The PDK used here is ASAP7 with modified .lib files: the timing, capacitance and power values were changed, while the .lef, .gds and wire RC files are unchanged. All results below are for the modified .lib, and differ from what the original PDK gives.

File: src/rtl/mem_pkg.sv
// Shared data_mem encodings: AddrMode codes, RV32I load/store funct3 values
// and the alignment FSM states. Every data_mem user imports this package.
package mem_pkg;

   localparam logic [3:0] AM_LB  = 4'b0000;
   localparam logic [3:0] AM_LH  = 4'b0001;
   localparam logic [3:0] AM_LW  = 4'b0010;
   localparam logic [3:0] AM_LBU = 4'b0011;
   localparam logic [3:0] AM_LHU = 4'b0100;
   localparam logic [3:0] AM_SB  = 4'b0101;
   localparam logic [3:0] AM_SH  = 4'b0110;
   localparam logic [3:0] AM_SW  = 4'b0111;
   localparam logic [3:0] AM_NOP = 4'b1111;

   localparam logic [2:0] F3_B  = 3'd0;
   localparam logic [2:0] F3_H  = 3'd1;
   localparam logic [2:0] F3_W  = 3'd2;
   localparam logic [2:0] F3_BU = 3'd4;
   localparam logic [2:0] F3_HU = 3'd5;

   typedef enum logic [1:0] {IDLE, SPLIT, DONE} lsu_state_e;

   // AM_NOP doubles as the "unsupported funct3" marker.
   function automatic logic [3:0] f3_to_mode(input logic wr, input logic [2:0] f3);
      logic [3:0] m;
      m = AM_NOP;
      if (wr) begin
         case (f3)
            F3_B:    m = AM_SB;
            F3_H:    m = AM_SH;
            F3_W:    m = AM_SW;
            default: m = AM_NOP;
         endcase
      end else begin
         case (f3)
            F3_B:    m = AM_LB;
            F3_H:    m = AM_LH;
            F3_W:    m = AM_LW;
            F3_BU:   m = AM_LBU;
            F3_HU:   m = AM_LHU;
            default: m = AM_NOP;
         endcase
      end
      return m;
   endfunction

endpackage

File: src/rtl/lsu_align_if.sv
// Request/response and data_mem port bundle of the load/store alignment unit.
interface lsu_align_if #(
   parameter int DATA_WIDTH = 32,
   parameter int ADDR_WIDTH = 32
) ();
   logic                  req_valid;
   logic                  req_write;
   logic [2:0]            funct3;
   logic [ADDR_WIDTH-1:0] req_addr;
   logic [DATA_WIDTH-1:0] req_wdata;
   logic                  stall;
   logic                  rd_valid;
   logic [DATA_WIDTH-1:0] rd_data;
   logic                  illegal;
   logic [3:0]            mem_AddrMode;
   logic [ADDR_WIDTH-1:0] mem_A;
   logic [DATA_WIDTH-1:0] mem_WD;
   logic [DATA_WIDTH-1:0] mem_RD;

   modport master (
      output req_valid, req_write, funct3, req_addr, req_wdata, mem_RD,
      input  stall, rd_valid, rd_data, illegal, mem_AddrMode, mem_A, mem_WD
   );

   modport slave (
      input  req_valid, req_write, funct3, req_addr, req_wdata, mem_RD,
      output stall, rd_valid, rd_data, illegal, mem_AddrMode, mem_A, mem_WD
   );
endinterface

File: src/rtl/load_extend.sv
// Sign/zero extension of an assembled load value selected by funct3.
module load_extend
   import mem_pkg::*;
#(
   parameter int DATA_WIDTH = 32
) (
   input  logic [2:0]            funct3_i,
   input  logic [DATA_WIDTH-1:0] data_i,
   output logic [DATA_WIDTH-1:0] data_o
);
   always_comb begin
      data_o = data_i;
      case (funct3_i)
         F3_B:    data_o = {{(DATA_WIDTH-8){data_i[7]}}, data_i[7:0]};
         F3_H:    data_o = {{(DATA_WIDTH-16){data_i[15]}}, data_i[15:0]};
         F3_BU:   data_o = {{(DATA_WIDTH-8){1'b0}}, data_i[7:0]};
         F3_HU:   data_o = {{(DATA_WIDTH-16){1'b0}}, data_i[15:0]};
         default: data_o = data_i;
      endcase
   end
endmodule

File: src/rtl/lsu_align.sv
// Load/store alignment: aligned accesses pass straight to data_mem, misaligned
// halfword/word accesses are split into byte accesses while the pipeline stalls.
module lsu_align
   import mem_pkg::*;
#(
   parameter int DATA_WIDTH = 32,
   parameter int ADDR_WIDTH = 32
) (
   input  logic     clk,
   input  logic     rst,
   lsu_align_if.slave bus
);
   lsu_state_e            state_q, state_d;
   logic [1:0]            cnt_q, cnt_d;
   logic [1:0]            last_q, last_d;
   logic [ADDR_WIDTH-1:0] addr_q, addr_d;
   logic [DATA_WIDTH-1:0] wdata_q, wdata_d;
   logic [2:0]            f3_q, f3_d;
   logic                  write_q, write_d;
   logic [DATA_WIDTH-1:0] asm_q, asm_d;

   logic [DATA_WIDTH-1:0] ext_data;
   logic [3:0]            req_mode;
   logic                  misaligned;

   logic                  stall, rd_valid, illegal;
   logic [DATA_WIDTH-1:0] rd_data, wd;
   logic [ADDR_WIDTH-1:0] addr_out;
   logic [3:0]            mode;

   load_extend #(.DATA_WIDTH(DATA_WIDTH)) u_load_extend (
      .funct3_i (f3_q),
      .data_i   (asm_q),
      .data_o   (ext_data)
   );

   assign req_mode   = f3_to_mode(bus.req_write, bus.funct3);
   assign misaligned = ((bus.funct3[1:0] == 2'd1) && bus.req_addr[0]) ||
                       ((bus.funct3[1:0] == 2'd2) && (bus.req_addr[1:0] != 2'd0));

   always_comb begin
      state_d  = state_q;
      cnt_d    = cnt_q;
      last_d   = last_q;
      addr_d   = addr_q;
      wdata_d  = wdata_q;
      f3_d     = f3_q;
      write_d  = write_q;
      asm_d    = asm_q;
      stall    = 1'b0;
      rd_valid = 1'b0;
      rd_data  = '0;
      illegal  = 1'b0;
      mode     = AM_NOP;
      addr_out = '0;
      wd       = '0;
      // Outputs are forced to idle values during reset so a split store stops at once.
      if (!rst) begin
         case (state_q)
            IDLE: begin
               if (bus.req_valid) begin
                  if (req_mode == AM_NOP) begin
                     illegal = 1'b1;
                  end else if (!misaligned) begin
                     mode     = req_mode;
                     addr_out = bus.req_addr;
                     wd       = bus.req_wdata;
                     if (!bus.req_write) begin
                        rd_valid = 1'b1;
                        rd_data  = bus.mem_RD;
                     end
                  end else begin
                     stall    = 1'b1;
                     addr_out = bus.req_addr;
                     addr_d   = bus.req_addr;
                     wdata_d  = bus.req_wdata;
                     f3_d     = bus.funct3;
                     write_d  = bus.req_write;
                     last_d   = (bus.funct3[1:0] == 2'd1) ? 2'd1 : 2'd3;
                     cnt_d    = 2'd1;
                     state_d  = SPLIT;
                     if (bus.req_write) begin
                        mode  = AM_SB;
                        wd    = DATA_WIDTH'(bus.req_wdata[7:0]);
                        asm_d = '0;
                     end else begin
                        mode  = AM_LBU;
                        asm_d = DATA_WIDTH'(bus.mem_RD[7:0]);
                     end
                  end
               end
            end
            SPLIT: begin
               stall    = 1'b1;
               addr_out = addr_q + ADDR_WIDTH'(cnt_q);
               if (write_q) begin
                  mode = AM_SB;
                  wd   = DATA_WIDTH'(wdata_q[8*cnt_q +: 8]);
               end else begin
                  mode = AM_LBU;
                  asm_d[8*cnt_q +: 8] = bus.mem_RD[7:0];
               end
               if (cnt_q == last_q) state_d = DONE;
               else                 cnt_d   = cnt_q + 2'd1;
            end
            DONE: begin
               rd_valid = !write_q;
               rd_data  = write_q ? '0 : ext_data;
               cnt_d    = 2'd0;
               state_d  = IDLE;
            end
            default: state_d = IDLE;
         endcase
      end
   end

   always_ff @(posedge clk) begin
      if (rst) begin
         state_q <= IDLE;
         cnt_q   <= 2'd0;
         last_q  <= 2'd0;
         addr_q  <= '0;
         wdata_q <= '0;
         f3_q    <= 3'd0;
         write_q <= 1'b0;
         asm_q   <= '0;
      end else begin
         state_q <= state_d;
         cnt_q   <= cnt_d;
         last_q  <= last_d;
         addr_q  <= addr_d;
         wdata_q <= wdata_d;
         f3_q    <= f3_d;
         write_q <= write_d;
         asm_q   <= asm_d;
      end
   end

   assign bus.stall        = stall;
   assign bus.rd_valid     = rd_valid;
   assign bus.rd_data      = rd_data;
   assign bus.illegal      = illegal;
   assign bus.mem_AddrMode = mode;
   assign bus.mem_A        = addr_out;
   assign bus.mem_WD       = wd;
endmodule

File: src/flat_wrapper.sv
// flat-port wrapper written by rule: the top's interface ports become plain ports
module lsu_align_flat import mem_pkg::*;
#(
   parameter int DATA_WIDTH = 32,
   parameter int ADDR_WIDTH = 32
)
  (clk, rst, bus_req_valid, bus_req_write, bus_funct3, bus_req_addr, bus_req_wdata, bus_mem_RD, bus_stall, bus_rd_valid, bus_rd_data, bus_illegal, bus_mem_AddrMode, bus_mem_A, bus_mem_WD);
  lsu_align_if #(.DATA_WIDTH(DATA_WIDTH), .ADDR_WIDTH(ADDR_WIDTH)) bus_i ();
  input  logic clk;
  input  logic rst;
  input wire logic [$bits(bus_i.req_valid)-1:0] bus_req_valid;
  input wire logic [$bits(bus_i.req_write)-1:0] bus_req_write;
  input wire logic [$bits(bus_i.funct3)-1:0] bus_funct3;
  input wire logic [$bits(bus_i.req_addr)-1:0] bus_req_addr;
  input wire logic [$bits(bus_i.req_wdata)-1:0] bus_req_wdata;
  input wire logic [$bits(bus_i.mem_RD)-1:0] bus_mem_RD;
  output wire logic [$bits(bus_i.stall)-1:0] bus_stall;
  output wire logic [$bits(bus_i.rd_valid)-1:0] bus_rd_valid;
  output wire logic [$bits(bus_i.rd_data)-1:0] bus_rd_data;
  output wire logic [$bits(bus_i.illegal)-1:0] bus_illegal;
  output wire logic [$bits(bus_i.mem_AddrMode)-1:0] bus_mem_AddrMode;
  output wire logic [$bits(bus_i.mem_A)-1:0] bus_mem_A;
  output wire logic [$bits(bus_i.mem_WD)-1:0] bus_mem_WD;
  assign bus_i.req_valid = bus_req_valid;
  assign bus_i.req_write = bus_req_write;
  assign bus_i.funct3 = bus_funct3;
  assign bus_i.req_addr = bus_req_addr;
  assign bus_i.req_wdata = bus_req_wdata;
  assign bus_i.mem_RD = bus_mem_RD;
  assign bus_stall = bus_i.stall;
  assign bus_rd_valid = bus_i.rd_valid;
  assign bus_rd_data = bus_i.rd_data;
  assign bus_illegal = bus_i.illegal;
  assign bus_mem_AddrMode = bus_i.mem_AddrMode;
  assign bus_mem_A = bus_i.mem_A;
  assign bus_mem_WD = bus_i.mem_WD;
  lsu_align #(.DATA_WIDTH(DATA_WIDTH), .ADDR_WIDTH(ADDR_WIDTH)) u_core (.clk(clk), .rst(rst), .bus(bus_i));
endmodule
File: config.mk
export PLATFORM = asap7
export DESIGN_NAME = lsu_align_flat
export DESIGN_NICKNAME = d
export VERILOG_FILES = /design/src/rtl/mem_pkg.sv /design/src/rtl/lsu_align_if.sv /design/src/rtl/load_extend.sv /design/src/rtl/lsu_align.sv /design/src/flat_wrapper.sv
export SDC_FILE = /design/constraint.sdc
export NUM_CORES = 1
export LEC_CHECK = 0
export BC_NLDM_LIB_FILES = /design/modified/asap7sc7p5t_AO_RVT_FF_nldm_211120.lib /design/modified/asap7sc7p5t_INVBUF_RVT_FF_nldm_220122.lib /design/modified/asap7sc7p5t_OA_RVT_FF_nldm_211120.lib /design/modified/asap7sc7p5t_SIMPLE_RVT_FF_nldm_211120.lib /design/modified/asap7sc7p5t_SEQ_RVT_FF_nldm_220123.lib
export BUFFER_PORTS_ARGS = -buffer_cell BUFx2_ASAP7_75t_R
export CAP_MARGIN = 30
export CORE_ASPECT_RATIO = 0.6
export CORE_MARGIN = 1.5
export CORE_UTILIZATION = 55
export CORNER = BC
export CTS_BUF_LIST = BUFx4_ASAP7_75t_R BUFx8_ASAP7_75t_R
export DETAILED_ROUTE_END_ITERATION = 8
export PLACE_DENSITY = 0.82
export REMOVE_ABC_BUFFERS = 1
export SLEW_MARGIN = 20
export SYNTH_ARGS = -nofsm -noshare
export SYNTH_HDL_FRONTEND = slang
export SYNTH_HIERARCHICAL = 1
export SYNTH_MINIMUM_KEEP_SIZE = 0
export SYNTH_SLANG_ARGS = --single-unit
File: constraint.sdc
# times in ps, capacitances in fF
create_clock -name clk -period 340 [get_ports clk]
set_input_delay 17 -clock clk [delete_from_list [all_inputs] [get_ports clk]]
set_output_delay 17 -clock clk [all_outputs]
set_load 2 [all_outputs]
File: asap7_excerpts/config.mk
# From asap7/config.mk (excerpt)
# A value set with ?= is a default, which the design's own settings replace.
export DONT_USE_CELLS          = *x1p*_ASAP7* *xp*_ASAP7*
export DONT_USE_CELLS          += SDF* ICG*
export IO_PLACER_H             ?= M4
export IO_PLACER_V             ?= M5
export MIN_ROUTING_LAYER       ?= M2
export MIN_CLK_ROUTING_LAYER   ?= M4
export MAX_ROUTING_LAYER       ?= M7
File: asap7_excerpts/tech.lef
# From asap7/lef/asap7_tech_1x_201209.lef (excerpt)
LAYER M2
  TYPE ROUTING ;
  DIRECTION HORIZONTAL ;
  WIDTH 0.018 ;
  PITCH 0.045 0.036 ;
END M2
LAYER M3
  TYPE ROUTING ;
  DIRECTION VERTICAL ;
  PITCH 0.036 ;
  WIDTH 0.018 ;
END M3
LAYER M4
  TYPE ROUTING ;
  DIRECTION HORIZONTAL ;
  PITCH 0.048 ;
  WIDTH 0.024 ;
END M4
LAYER M5
  TYPE ROUTING ;
  DIRECTION VERTICAL ;
  PITCH 0.048 ;
  WIDTH 0.024 ;
END M5
LAYER M6
  TYPE ROUTING ;
  DIRECTION HORIZONTAL ;
  PITCH 0.064 ;
  WIDTH 0.032 ;
END M6
LAYER M7
  TYPE ROUTING ;
  DIRECTION VERTICAL ;
  PITCH 0.064 ;
  WIDTH 0.032 ;
  TYPE ROUTING ;
  DIRECTION VERTICAL ;
END M7
# From asap7/lef/asap7sc7p5t_28_R_1x_220121a.lef (excerpt)
SITE asap7sc7p5t
  CLASS CORE ;
  SIZE 0.054 BY 0.270 ;
END asap7sc7p5t
File: asap7_excerpts/setRC.tcl
# From asap7/setRC.tcl (excerpt)
# Resistance in kohm and capacitance in fF, per um of wire. Final timing uses extracted values instead.
set_layer_rc -layer M2 -resistance 4.62311E-02 -capacitance 1.84542E-01
set_layer_rc -layer M3 -resistance 3.63251E-02 -capacitance 1.53955E-01
set_layer_rc -layer M4 -resistance 2.03083E-02 -capacitance 1.89434E-01
set_layer_rc -layer M5 -resistance 1.93005E-02 -capacitance 1.71593E-01
set_layer_rc -layer M6 -resistance 1.18619E-02 -capacitance 1.76146E-01
set_layer_rc -layer M7 -resistance 1.25311E-02 -capacitance 1.47030E-01
set_wire_rc -signal -resistance 3.23151E-02 -capacitance 1.73323E-01
set_wire_rc -clock -resistance 5.13971E-02 -capacitance 1.44549E-01
File: asap7_excerpts/modified/cells.lib
/* Modified .lib (not the original ASAP7 values) */
/* An excerpt, not the whole library; the values are the modified ones that the flow read. It holds,
   for a selection of cell families, the type with the most instances after synthesis. It also
   covers part of the worst setup path after layout. Delay tables are given for some arcs of that
   path, cut to the rows and columns near its slews and loads. Where several tables fit an arc's
   edges, the slowest sets its delay; tables that set no delay on this path are left out. Further
   tables are examples, with their first few index points only. Units and nominal conditions, the
   same in each file, are given once. Other cells, attributes and tables are omitted. */
/* /design/modified/asap7sc7p5t_AO_RVT_FF_nldm_211120.lib (modified) */
library (asap7sc7p5t_AO_RVT_FF_nldm_211120) {
  delay_model : table_lookup;
  capacitive_load_unit (1,ff);
  leakage_power_unit : "1pW";
  time_unit : "1ps";
  voltage_unit : "1V";
  nom_voltage : 0.77;
  lu_table_template (delay_template_7x7_x1) {
    variable_1 : input_net_transition;
    variable_2 : total_output_net_capacitance;
  }
  cell (AO32x1_ASAP7_75t_R) {
    area : 0.11664;
    leakage_power () {
      value : 81.0493;
    }
    pin (Y) {
      direction : output;
      function : "(A1 * A2 * A3) + (B1 * B2)";
      timing () {
        related_pin : "A2";
        timing_sense : positive_unate;
        timing_type : combinational;
        when : "(A1 * A3 * B1 * !B2)";
        cell_fall (delay_template_7x7_x1) {
          index_1 ("5, 10, 20");
          index_2 ("0.72, 1.44, 2.88");
          values ( \
            "18.8254, 21.0938, 24.8911", \
            "19.8989, 22.1703, 25.9735", \
            "22.0349, 24.2996, 28.0761" \
          );
        }
      }
    }
    pin (A1) {
      direction : input;
      capacitance : 0.433628;
      rise_capacitance : 0.429806;
      fall_capacitance : 0.433628;
    }
    pin (A2) {
      direction : input;
      capacitance : 0.366395;
      rise_capacitance : 0.366395;
      fall_capacitance : 0.363783;
    }
    pin (A3) {
      direction : input;
      capacitance : 0.403609;
      rise_capacitance : 0.403609;
      fall_capacitance : 0.400789;
    }
    pin (B1) {
      direction : input;
      capacitance : 0.379009;
      rise_capacitance : 0.378424;
      fall_capacitance : 0.379009;
    }
    pin (B2) {
      direction : input;
      capacitance : 0.345609;
      rise_capacitance : 0.345609;
      fall_capacitance : 0.341605;
    }
  }
}
/* /design/modified/asap7sc7p5t_INVBUF_RVT_FF_nldm_220122.lib (modified) */
library (asap7sc7p5t_INVBUF_RVT_FF_nldm_211120) {
  lu_table_template (delay_template_7x7_x1) {
    variable_1 : input_net_transition;
    variable_2 : total_output_net_capacitance;
  }
  power_lut_template (power_template_7x7_x1) {
    variable_1 : input_transition_time;
    variable_2 : total_output_net_capacitance;
  }
  cell (BUFx2_ASAP7_75t_R) {
    area : 0.0729;
    leakage_power () {
      value : 104.374;
    }
    pin (Y) {
      direction : output;
      function : "A";
      timing () {
        related_pin : "A";
        timing_sense : positive_unate;
        timing_type : combinational;
        cell_fall (delay_template_7x7_x1) {
          index_1 ("5, 10, 20");
          index_2 ("1.44, 2.88");
          values ( \
            "8.43891, 9.83146", \
            "9.47079, 10.8644", \
            "11.4399, 12.839" \
          );
        }
      }
      internal_power () {
        related_pin : "A";
        rise_power (power_template_7x7_x1) {
          index_1 ("5, 10, 20");
          index_2 ("1.44, 2.88, 5.76");
          values ( \
            "0.214042, 0.22381, 0.234177", \
            "0.207635, 0.21614, 0.22601", \
            "0.202195, 0.208137, 0.213424" \
          );
        }
      }
    }
    pin (A) {
      direction : input;
      capacitance : 0.427011;
      rise_capacitance : 0.427011;
      fall_capacitance : 0.426762;
    }
  }
  cell (INVx1_ASAP7_75t_R) {
    area : 0.04374;
    leakage_power () {
      value : 28.7023;
    }
    pin (Y) {
      direction : output;
      function : "!A";
      timing () {
        related_pin : "A";
        timing_sense : negative_unate;
        timing_type : combinational;
        cell_fall (delay_template_7x7_x1) {
          index_1 ("20, 40");
          index_2 ("2.88, 5.76");
          values ( \
            "15.9384, 23.5866", \
            "20.7507, 30.2474" \
          );
        }
      }
    }
    pin (A) {
      direction : input;
      capacitance : 0.567484;
      rise_capacitance : 0.567453;
      fall_capacitance : 0.567484;
    }
  }
}
/* /design/modified/asap7sc7p5t_OA_RVT_FF_nldm_211120.lib (modified) */
library (asap7sc7p5t_OA_RVT_FF_nldm_211120) {
  lu_table_template (delay_template_7x7_x1) {
    variable_1 : input_net_transition;
    variable_2 : total_output_net_capacitance;
  }
  power_lut_template (power_template_7x7_x1) {
    variable_1 : input_transition_time;
    variable_2 : total_output_net_capacitance;
  }
  cell (OA211x2_ASAP7_75t_R) {
    area : 0.11664;
    leakage_power () {
      value : 68.1194;
    }
    pin (Y) {
      direction : output;
      function : "(A1 * B * C) + (A2 * B * C)";
      timing () {
        related_pin : "A1";
        timing_sense : positive_unate;
        timing_type : combinational;
        cell_rise (delay_template_7x7_x1) {
          index_1 ("5, 10, 20");
          index_2 ("1.44, 2.88, 5.76");
          values ( \
            "19.9398, 22.9108, 27.8178", \
            "21.4021, 24.2745, 29.2051", \
            "24.2175, 27.1597, 32.0717" \
          );
        }
      }
      internal_power () {
        related_pin : "C";
        when : "(!A1 * A2 * B)";
        rise_power (power_template_7x7_x1) {
          index_1 ("5, 10, 20");
          index_2 ("1.44, 2.88, 5.76");
          values ( \
            "0.203172, 0.208483, 0.216658", \
            "0.201288, 0.206419, 0.214665", \
            "0.198949, 0.203284, 0.205813" \
          );
        }
      }
    }
    pin (A1) {
      direction : input;
      capacitance : 0.422109;
      rise_capacitance : 0.418578;
      fall_capacitance : 0.422109;
    }
    pin (A2) {
      direction : input;
      capacitance : 0.444927;
      rise_capacitance : 0.444652;
      fall_capacitance : 0.444927;
    }
    pin (B) {
      direction : input;
      capacitance : 0.340873;
      rise_capacitance : 0.340873;
      fall_capacitance : 0.335627;
    }
    pin (C) {
      direction : input;
      capacitance : 0.348864;
      rise_capacitance : 0.348864;
      fall_capacitance : 0.342531;
    }
  }
}
/* /design/modified/asap7sc7p5t_SIMPLE_RVT_FF_nldm_211120.lib (modified) */
library (asap7sc7p5t_SIMPLE_RVT_FF_nldm_250407) {
  lu_table_template (delay_template_7x7) {
    variable_1 : input_net_transition;
    variable_2 : total_output_net_capacitance;
  }
  cell (AND3x1_ASAP7_75t_R) {
    area : 0.08748;
    cell_leakage_power : 65.1271;
    leakage_power () {
      value : 65.1271;
    }
    pin (Y) {
      direction : output;
      function : "(A * B * C)";
      timing () {
        related_pin : "A";
        timing_sense : positive_unate;
        timing_type : combinational;
        cell_rise (delay_template_7x7) {
          index_1 ("5, 10");
          index_2 ("0.72, 1.44, 2.88");
          values ( \
            "12.0258, 13.9803, 17.3177", \
            "12.9845, 14.9281, 18.2604" \
          );
        }
      }
    }
    pin (A) {
      direction : input;
      capacitance : 0.522658;
      rise_capacitance : 0.521938;
      fall_capacitance : 0.522658;
    }
    pin (B) {
      direction : input;
      capacitance : 0.489958;
      rise_capacitance : 0.489958;
      fall_capacitance : 0.481021;
    }
    pin (C) {
      direction : input;
      capacitance : 0.516334;
      rise_capacitance : 0.516334;
      fall_capacitance : 0.506782;
    }
  }
  cell (FAx1_ASAP7_75t_R) {
    area : 0.20412;
    cell_leakage_power : 95.9838;
    leakage_power () {
      value : 95.9838;
    }
    pin (CON) {
      direction : output;
      function : "(!A * !B) + (!A * !CI) + (!B * !CI)";
      timing () {
        related_pin : "CI";
        timing_sense : negative_unate;
        timing_type : combinational;
        when : "(!A * B)";
        cell_rise (delay_template_7x7) {
          index_1 ("10, 20");
          index_2 ("1.44, 2.88");
          values ( \
            "15.2341, 21.4108", \
            "17.7161, 23.8992" \
          );
        }
      }
    }
    pin (SN) {
      direction : output;
      function : "(A * B * !CI) + (A * !B * CI) + (!A * B * CI) + (!A * !B * !CI)";
    }
    pin (A) {
      direction : input;
      capacitance : 1.90025;
      rise_capacitance : 1.90025;
      fall_capacitance : 1.8985;
    }
    pin (B) {
      direction : input;
      capacitance : 2.08504;
      rise_capacitance : 2.082;
      fall_capacitance : 2.08504;
    }
    pin (CI) {
      direction : input;
      capacitance : 1.5357;
      rise_capacitance : 1.53361;
      fall_capacitance : 1.5357;
    }
  }
  cell (NAND2x1_ASAP7_75t_R) {
    area : 0.08748;
    cell_leakage_power : 51.116;
    leakage_power () {
      value : 51.116;
    }
    pin (Y) {
      direction : output;
      function : "(!A) + (!B)";
      timing () {
        related_pin : "A";
        timing_sense : negative_unate;
        timing_type : combinational;
        cell_rise (delay_template_7x7) {
          index_1 ("5, 10, 20");
          index_2 ("0.72, 1.44");
          values ( \
            "8.06514, 10.1475", \
            "9.76974, 11.8645", \
            "12.7861, 15.2785" \
          );
        }
      }
    }
    pin (A) {
      direction : input;
      capacitance : 0.938713;
      rise_capacitance : 0.938713;
      fall_capacitance : 0.90942;
    }
    pin (B) {
      direction : input;
      capacitance : 0.940078;
      rise_capacitance : 0.938678;
      fall_capacitance : 0.940078;
    }
  }
  cell (NOR2x1_ASAP7_75t_R) {
    area : 0.08748;
    cell_leakage_power : 28.4412;
    leakage_power () {
      value : 28.4412;
    }
    pin (Y) {
      direction : output;
      function : "(!A * !B)";
      timing () {
        related_pin : "A";
        timing_sense : negative_unate;
        timing_type : combinational;
        cell_rise (delay_template_7x7) {
          index_1 ("5, 10, 20");
          index_2 ("0.72, 1.44, 2.88");
          values ( \
            "4.73646, 6.05516, 8.63438", \
            "5.58723, 6.94802, 9.54015", \
            "6.68329, 8.30574, 11.186" \
          );
        }
      }
    }
    pin (A) {
      direction : input;
      capacitance : 0.926024;
      rise_capacitance : 0.894838;
      fall_capacitance : 0.926024;
    }
    pin (B) {
      direction : input;
      capacitance : 0.938561;
      rise_capacitance : 0.938561;
      fall_capacitance : 0.936895;
    }
  }
  cell (OR4x1_ASAP7_75t_R) {
    area : 0.10206;
    cell_leakage_power : 81.2652;
    leakage_power () {
      value : 81.2652;
    }
    pin (Y) {
      direction : output;
      function : "(A) + (B) + (C) + (D)";
      timing () {
        related_pin : "C";
        timing_sense : positive_unate;
        timing_type : combinational;
        cell_fall (delay_template_7x7) {
          index_1 ("20, 40, 80");
          index_2 ("0.72, 1.44");
          values ( \
            "32.0988, 35.4228", \
            "35.5501, 38.9997", \
            "40.9387, 44.478" \
          );
        }
      }
      timing () {
        related_pin : "D";
        timing_sense : positive_unate;
        timing_type : combinational;
        cell_fall (delay_template_7x7) {
          index_1 ("20, 40, 80");
          index_2 ("0.72, 1.44");
          values ( \
            "32.2232, 35.568", \
            "34.98, 38.3959", \
            "38.9312, 42.4378" \
          );
        }
      }
    }
    pin (A) {
      direction : input;
      capacitance : 0.46642;
      rise_capacitance : 0.46642;
      fall_capacitance : 0.46532;
    }
    pin (B) {
      direction : input;
      capacitance : 0.435688;
      rise_capacitance : 0.427522;
      fall_capacitance : 0.435688;
    }
    pin (C) {
      direction : input;
      capacitance : 0.434757;
      rise_capacitance : 0.425763;
      fall_capacitance : 0.434757;
    }
    pin (D) {
      direction : input;
      capacitance : 0.447615;
      rise_capacitance : 0.437836;
      fall_capacitance : 0.447615;
    }
  }
  cell (XOR2x2_ASAP7_75t_R) {
    area : 0.16038;
    cell_leakage_power : 182.955;
    leakage_power () {
      value : 182.955;
    }
    pin (Y) {
      direction : output;
      function : "(A * !B) + (!A * B)";
      timing () {
        related_pin : "A";
        timing_sense : non_unate;
        timing_type : combinational;
        cell_rise (delay_template_7x7) {
          index_1 ("5, 10");
          index_2 ("1.44, 2.88");
          values ( \
            "20.8891, 23.227", \
            "22.216, 24.5576" \
          );
        }
      }
    }
    pin (A) {
      direction : input;
      capacitance : 0.776744;
      rise_capacitance : 0.716601;
      fall_capacitance : 0.776744;
    }
    pin (B) {
      direction : input;
      capacitance : 0.843757;
      rise_capacitance : 0.843757;
      fall_capacitance : 0.838656;
    }
  }
}
/* /design/modified/asap7sc7p5t_SEQ_RVT_FF_nldm_220123.lib (modified) */
library (asap7sc7p5t_SEQ_RVT_FF_nldm_220123) {
  lu_table_template (delay_template_7x7) {
    variable_1 : input_net_transition;
    variable_2 : total_output_net_capacitance;
  }
  power_lut_template (passive_power_template_7x1) {
    variable_1 : input_transition_time;
  }
  cell (DFFHQNx1_ASAP7_75t_R) {
    area : 0.2916;
    leakage_power () {
      value : 128.093;
    }
    pin (QN) {
      direction : output;
      function : "IQN";
      timing () {
        related_pin : "CLK";
        timing_sense : non_unate;
        timing_type : rising_edge;
        cell_fall (delay_template_7x7) {
          index_1 ("10, 20, 40");
          index_2 ("0.72, 1.44, 2.88, 5.76");
          values ( \
            "32.0587, 35.4512, 40.9402, 49.3563", \
            "34.6379, 38.0314, 43.5147, 51.9335", \
            "38.3735, 41.7566, 47.2386, 55.6572" \
          );
        }
      }
    }
    pin (CLK) {
      direction : input;
      capacitance : 0.417608;
      rise_capacitance : 0.413959;
      fall_capacitance : 0.417608;
      internal_power () {
        when : "(!D * !QN)";
        fall_power (passive_power_template_7x1) {
          index_1 ("5, 10");
          values ( \
            "0.905123, 0.897817" \
          );
        }
      }
    }
    pin (D) {
      direction : input;
      capacitance : 0.49708;
      rise_capacitance : 0.49708;
      fall_capacitance : 0.495405;
    }
    ff (IQN,IQNN) {
      clocked_on : "CLK";
      next_state : "!D";
    }
  }
}
(results with the modified .lib)
; Use of the excerpt's cells after synthesis
[synth_cells_by_type]
columns = cell_type, n, area_um2
row1 = BUFx2, 223, 16.257
row2 = DFFHQNx1, 106, 30.910
row3 = OA211x2, 92, 10.731
row4 = INVx1, 73, 3.193
row5 = AO32x1, 62, 7.232
row6 = AND3x1, 42, 3.674
row7 = NAND2x1, 41, 3.587
row8 = OR4x1, 28, 2.858
row9 = NOR2x1, 26, 2.274
row10 = XOR2x2, 12, 1.925
row11 = FAx1, 1, 0.204
row12 = other types (29), 263, 29.918
row13 = total, 969, 112.762

; Cell delays on the worst setup path of the routed design
; With extracted wires. A load is pins plus wire; the timer also models wire resistance, so a delay can differ from the table's value at that load.
[layout_launch]
path_kind = reg2out
launch_clock_arrival_ps = 29.1
[layout_arcs]
columns = cell_type, pins, edges, wire_delay_in_ps, input_transition_ps, load_cap_fF, cell_delay_ps
row1 = DFFHQNx1, CLK -> QN, rise -> fall, 0.0, 13.3, 2.63, 40.7
row2 = OR2x2, B -> Y, fall -> fall, 0.2, 22.7, 1.63, 25.1
row3 = FAx1, CI -> CON, fall -> rise, 0.1, 10.1, 2.36, 19.2
row4 = INVx1, A -> Y, rise -> fall, 0.1, 34.7, 3.26, 20.6
row5 = OR4x1, C -> Y, fall -> fall, 0.2, 26.8, 1.18, 35.4
row6 = OR5x1, D -> Y, fall -> fall, 0.1, 14.8, 7.86, 62.7
row7 = OR4x1, D -> Y, fall -> fall, 1.1, 58.0, 0.50, 35.7
row8 = AO32x1, A2 -> Y, fall -> fall, 0.0, 10.6, 0.48, 19.3
row9 = BUFx2, A -> Y, fall -> fall, 0.0, 7.1, 2.13, 9.5
[layout_capture]
arrival_time_ps = 299.2
t_required_ps = 323.0
path_slack_ps = 23.8

(results with the modified .lib)
==> results.sh <==
export IMPL_status="finished clean"
export IMPL_io_buffer_count=205
export IMPL_clk_pin_slew_ps=17
export IMPL_drtAntennaViolNets=0
export IMPL_synth_warnings=34
export IMPL_p_per_area_nw_per_um2=9310
export IMPL_p_seq_share_pct=58.6
export IMPL_start_util_pct=56.5
export IMPL_synth_common_cells="BUFx2 (223), DFFHQNx1 (106), OA211x2 (92)"
export IMPL_path_class="reg -> out"
export IMPL_leakagePower_uw=0.0678
export IMPL_cp_max_fo=9
export IMPL_finClkSkew_ps=1.90
export IMPL_yosysTopAreaCell="DFFHQNx1"
export IMPL_postSynthAreaPerCell_sq_um=0.116
export IMPL_synthArstFlopShare_pct=0
export IMPL_drc=0
export IMPL_clockBufferDepth=2
export IMPL_seq_area_sq_um=30.9
export IMPL_post_cts_setup_buffers=0
export IMPL_wl_um=2800
export IMPL_crit_arrival_ps=299
export IMPL_switching_power_uw=280
export IMPL_cts_tree="done"
export IMPL_num_vias=9087
export IMPL_ys_ff_latch=106
export IMPL_synth_fa_ha_area_share_pct=0.297
export IMPL_synth_cells=969
export IMPL_fin_tns_setup_ps=0
export IMPL_switching_share_pct=25.9
export IMPL_synth_comb_area_leader="compound AO/OA/AOI/OAI gates"
export IMPL_multi_input_area_sq_um=61.6
export IMPL_die_y_um=14.1
export IMPL_dp_slack_ps=60.1
export IMPL_cap_violations=0
export IMPL_cts_buffers=9
export IMPL_synth_area_leaders="DFFHQNx1 (27%), BUFx2 (14%), OA211x2 (9.5%)"
export IMPL_finalWorstSetupSlack_ps=23.8
export IMPL_grt_overflow_total=0
export IMPL_max_clock_freq_mhz=3160
export IMPL_cts_hold_buf=0
export IMPL_post_route_period_util_pct=93.0
export IMPL_relSlewSlack_pct=51.1
export IMPL_dpl_hpwl_um=2030
export IMPL_synth_compound_area_share_pct=35.5
export IMPL_grt_max_degree=106
export IMPL_first_global_vias=7852
export IMPL_drt_wirelength_per_cell_um=2.66
export IMPL_p_comb_share_pct=19.6
export IMPL_setup_viol=0
export IMPL_dr_pass1_iters=4
export IMPL_endpoint_kind="primary output"
export IMPL_clockPowerShare_pct=21.8
export IMPL_yosysMostFrequentCell="BUFx2"
export IMPL_syn_to_final_growth_pct=3.09
export IMPL_clk_latency_ps=29
export IMPL_worst_ep_required_time_ps=323
export IMPL_insertedDiodeCount=0
export IMPL_start_kind="register"
export IMPL_synth_top_area_share_pct=27.4
export IMPL_htree_levels=3
export IMPL_syn_cell_area_sq_um=113
export IMPL_drt_initial_drc_count=302
export IMPL_track_usage_pct=10.7
export IMPL_io_pins=206
export IMPL_worst_pin_slew_ps=157
export IMPL_hold_viol=0
export IMPL_clock_root_buffer="BUFx4"
export IMPL_hold_path_class="in -> reg"
export IMPL_core_area_sq_um=199
export IMPL_p_total_uw=1080
export IMPL_synthSimpleGateAreaFrac_pct=16.4
export IMPL_fillCellCount=1111
export IMPL_nNetsFinal=1069
export IMPL_cts_sinks=106
export IMPL_synth_distinct_cells=40
export IMPL_place_congestion=0.606
export IMPL_synthFlopType="DFFHQNx1"
export IMPL_rsz0062_at_grt="no"
export IMPL_drive_gt1_share_pct=42.8
export IMPL_peakVddDrop_v=0.00247
export IMPL_num_rows=40
export IMPL_internal_power_uw=802
export IMPL_finalCriticalPeriod_ps=316
export IMPL_seq_area_frac_synth_pct=27.4
export IMPL_die_area_sq_um=303
export IMPL_synthXorXnorAreaFrac_pct=2.42
export IMPL_slew_viol_final=0
export IMPL_grt_pass1_wl_um=4210
export IMPL_cts_resized_gates=0
export IMPL_viasPerCell=8.65
export IMPL_die_w_um=21.5
[sequential cells by signal, indices dropped and copies added, names as in the netlist]
register	flops
u_core/addr_q	32
u_core/cnt_q	2
u_core/last_q	2
u_core/write_q	1
u_core/f3_q	3
u_core/state_q	2
u_core/wdata_q	32
u_core/asm_q	32
[path summary, 6_finish.rpt]
check | from | end | slack [ps] | depth (start not counted)
setup / recovery | u_core/addr_q[0] | bus_mem_A[24] | 24 | 8
setup reg to reg | u_core/state_q[1] | u_core/wdata_q[23] | 114 | 5
hold / removal | bus_req_addr[26] | u_core/addr_q[26] | 2 | 2
hold reg to reg | u_core/asm_q[22] | u_core/asm_q[22] | 32 | 1
[metrics by stage]
step	cells	hold slack [ps]	utilization [%]	instance area [sq um]
2_1_floorplan	739	11.7	-	95.7
3_3_place_gp	1033	32.2	57.1	114
3_5_place_dp	1034	32.4	57.2	114
4_1_cts	1050	2.11	58.3	116
5_1_grt	1050	0.0731	58.3	116
6_report	1050	1.51	58.3	116
[metal layers]
layer / track usage, % / routed length (um)
M7: 0 / 0
M6: 0 / 0
M5: 2.78 / 118
M4: 5.32 / 517
M3: 17.2 / 1090
M2: 27.8 / 1070
[worst max-delay path: stages (launching register included)]
cell      delay, ps
DFFHQNx1         41
OR2x2            25
FAx1             19
INVx1            21
OR4x1            35
OR5x1            63
OR4x1            36
AO32x1           19
BUFx2             9
[power groups by stage]
stage          Sequential [uW]  Combinational, uW  Clock, uW
4_1_cts                    635                210        237
2_1_floorplan              652                140          0
6_report                   635                212        237
5_1_grt                    635                221        249
3_3_place_gp               654                207          0
3_5_place_dp               654                210          0
[final cells by class]
cell class                      instances  share of cell area (%)
Sequential cell                       106                    26.6
Tap cell                               80                    2.01
Timing Repair Buffer                  215                    13.9
Inverter                               74                    2.81
Clock buffer                            9                   0.790
Multi-Input combinational cell        559                    53.0
Clock inverter                          7                   0.991
[kinds of logic (layout without fill, tap and decap cells)]
kind of cell	after synthesis	count (layout)
adder cells (fa/ha/maj)	2	2
XOR/XNOR	17	17
buffers and inverters	304	305
flip-flops	106	106
AND/OR/NAND/NOR	199	199
AO/OA/AOI/OAI	341	341
[layout by cell type, fill, tap and decap left out, types with 9 or more instances in the layout]
cell type / instances
AND2x2: 15
AND3x1: 42
AO21x1: 46
AO22x2: 10
AO32x1: 62
BUFx2: 205
BUFx4: 9
DFFHQNx1: 106
INVx1: 72
NAND2x1: 41
NOR2x1: 26
OA211x2: 92
OA21x2: 21
OAI21x1: 57
OAI22x1: 24
OR3x1: 24
OR4x1: 28
XOR2x2: 12
Power figures use the tool's default switching activity.
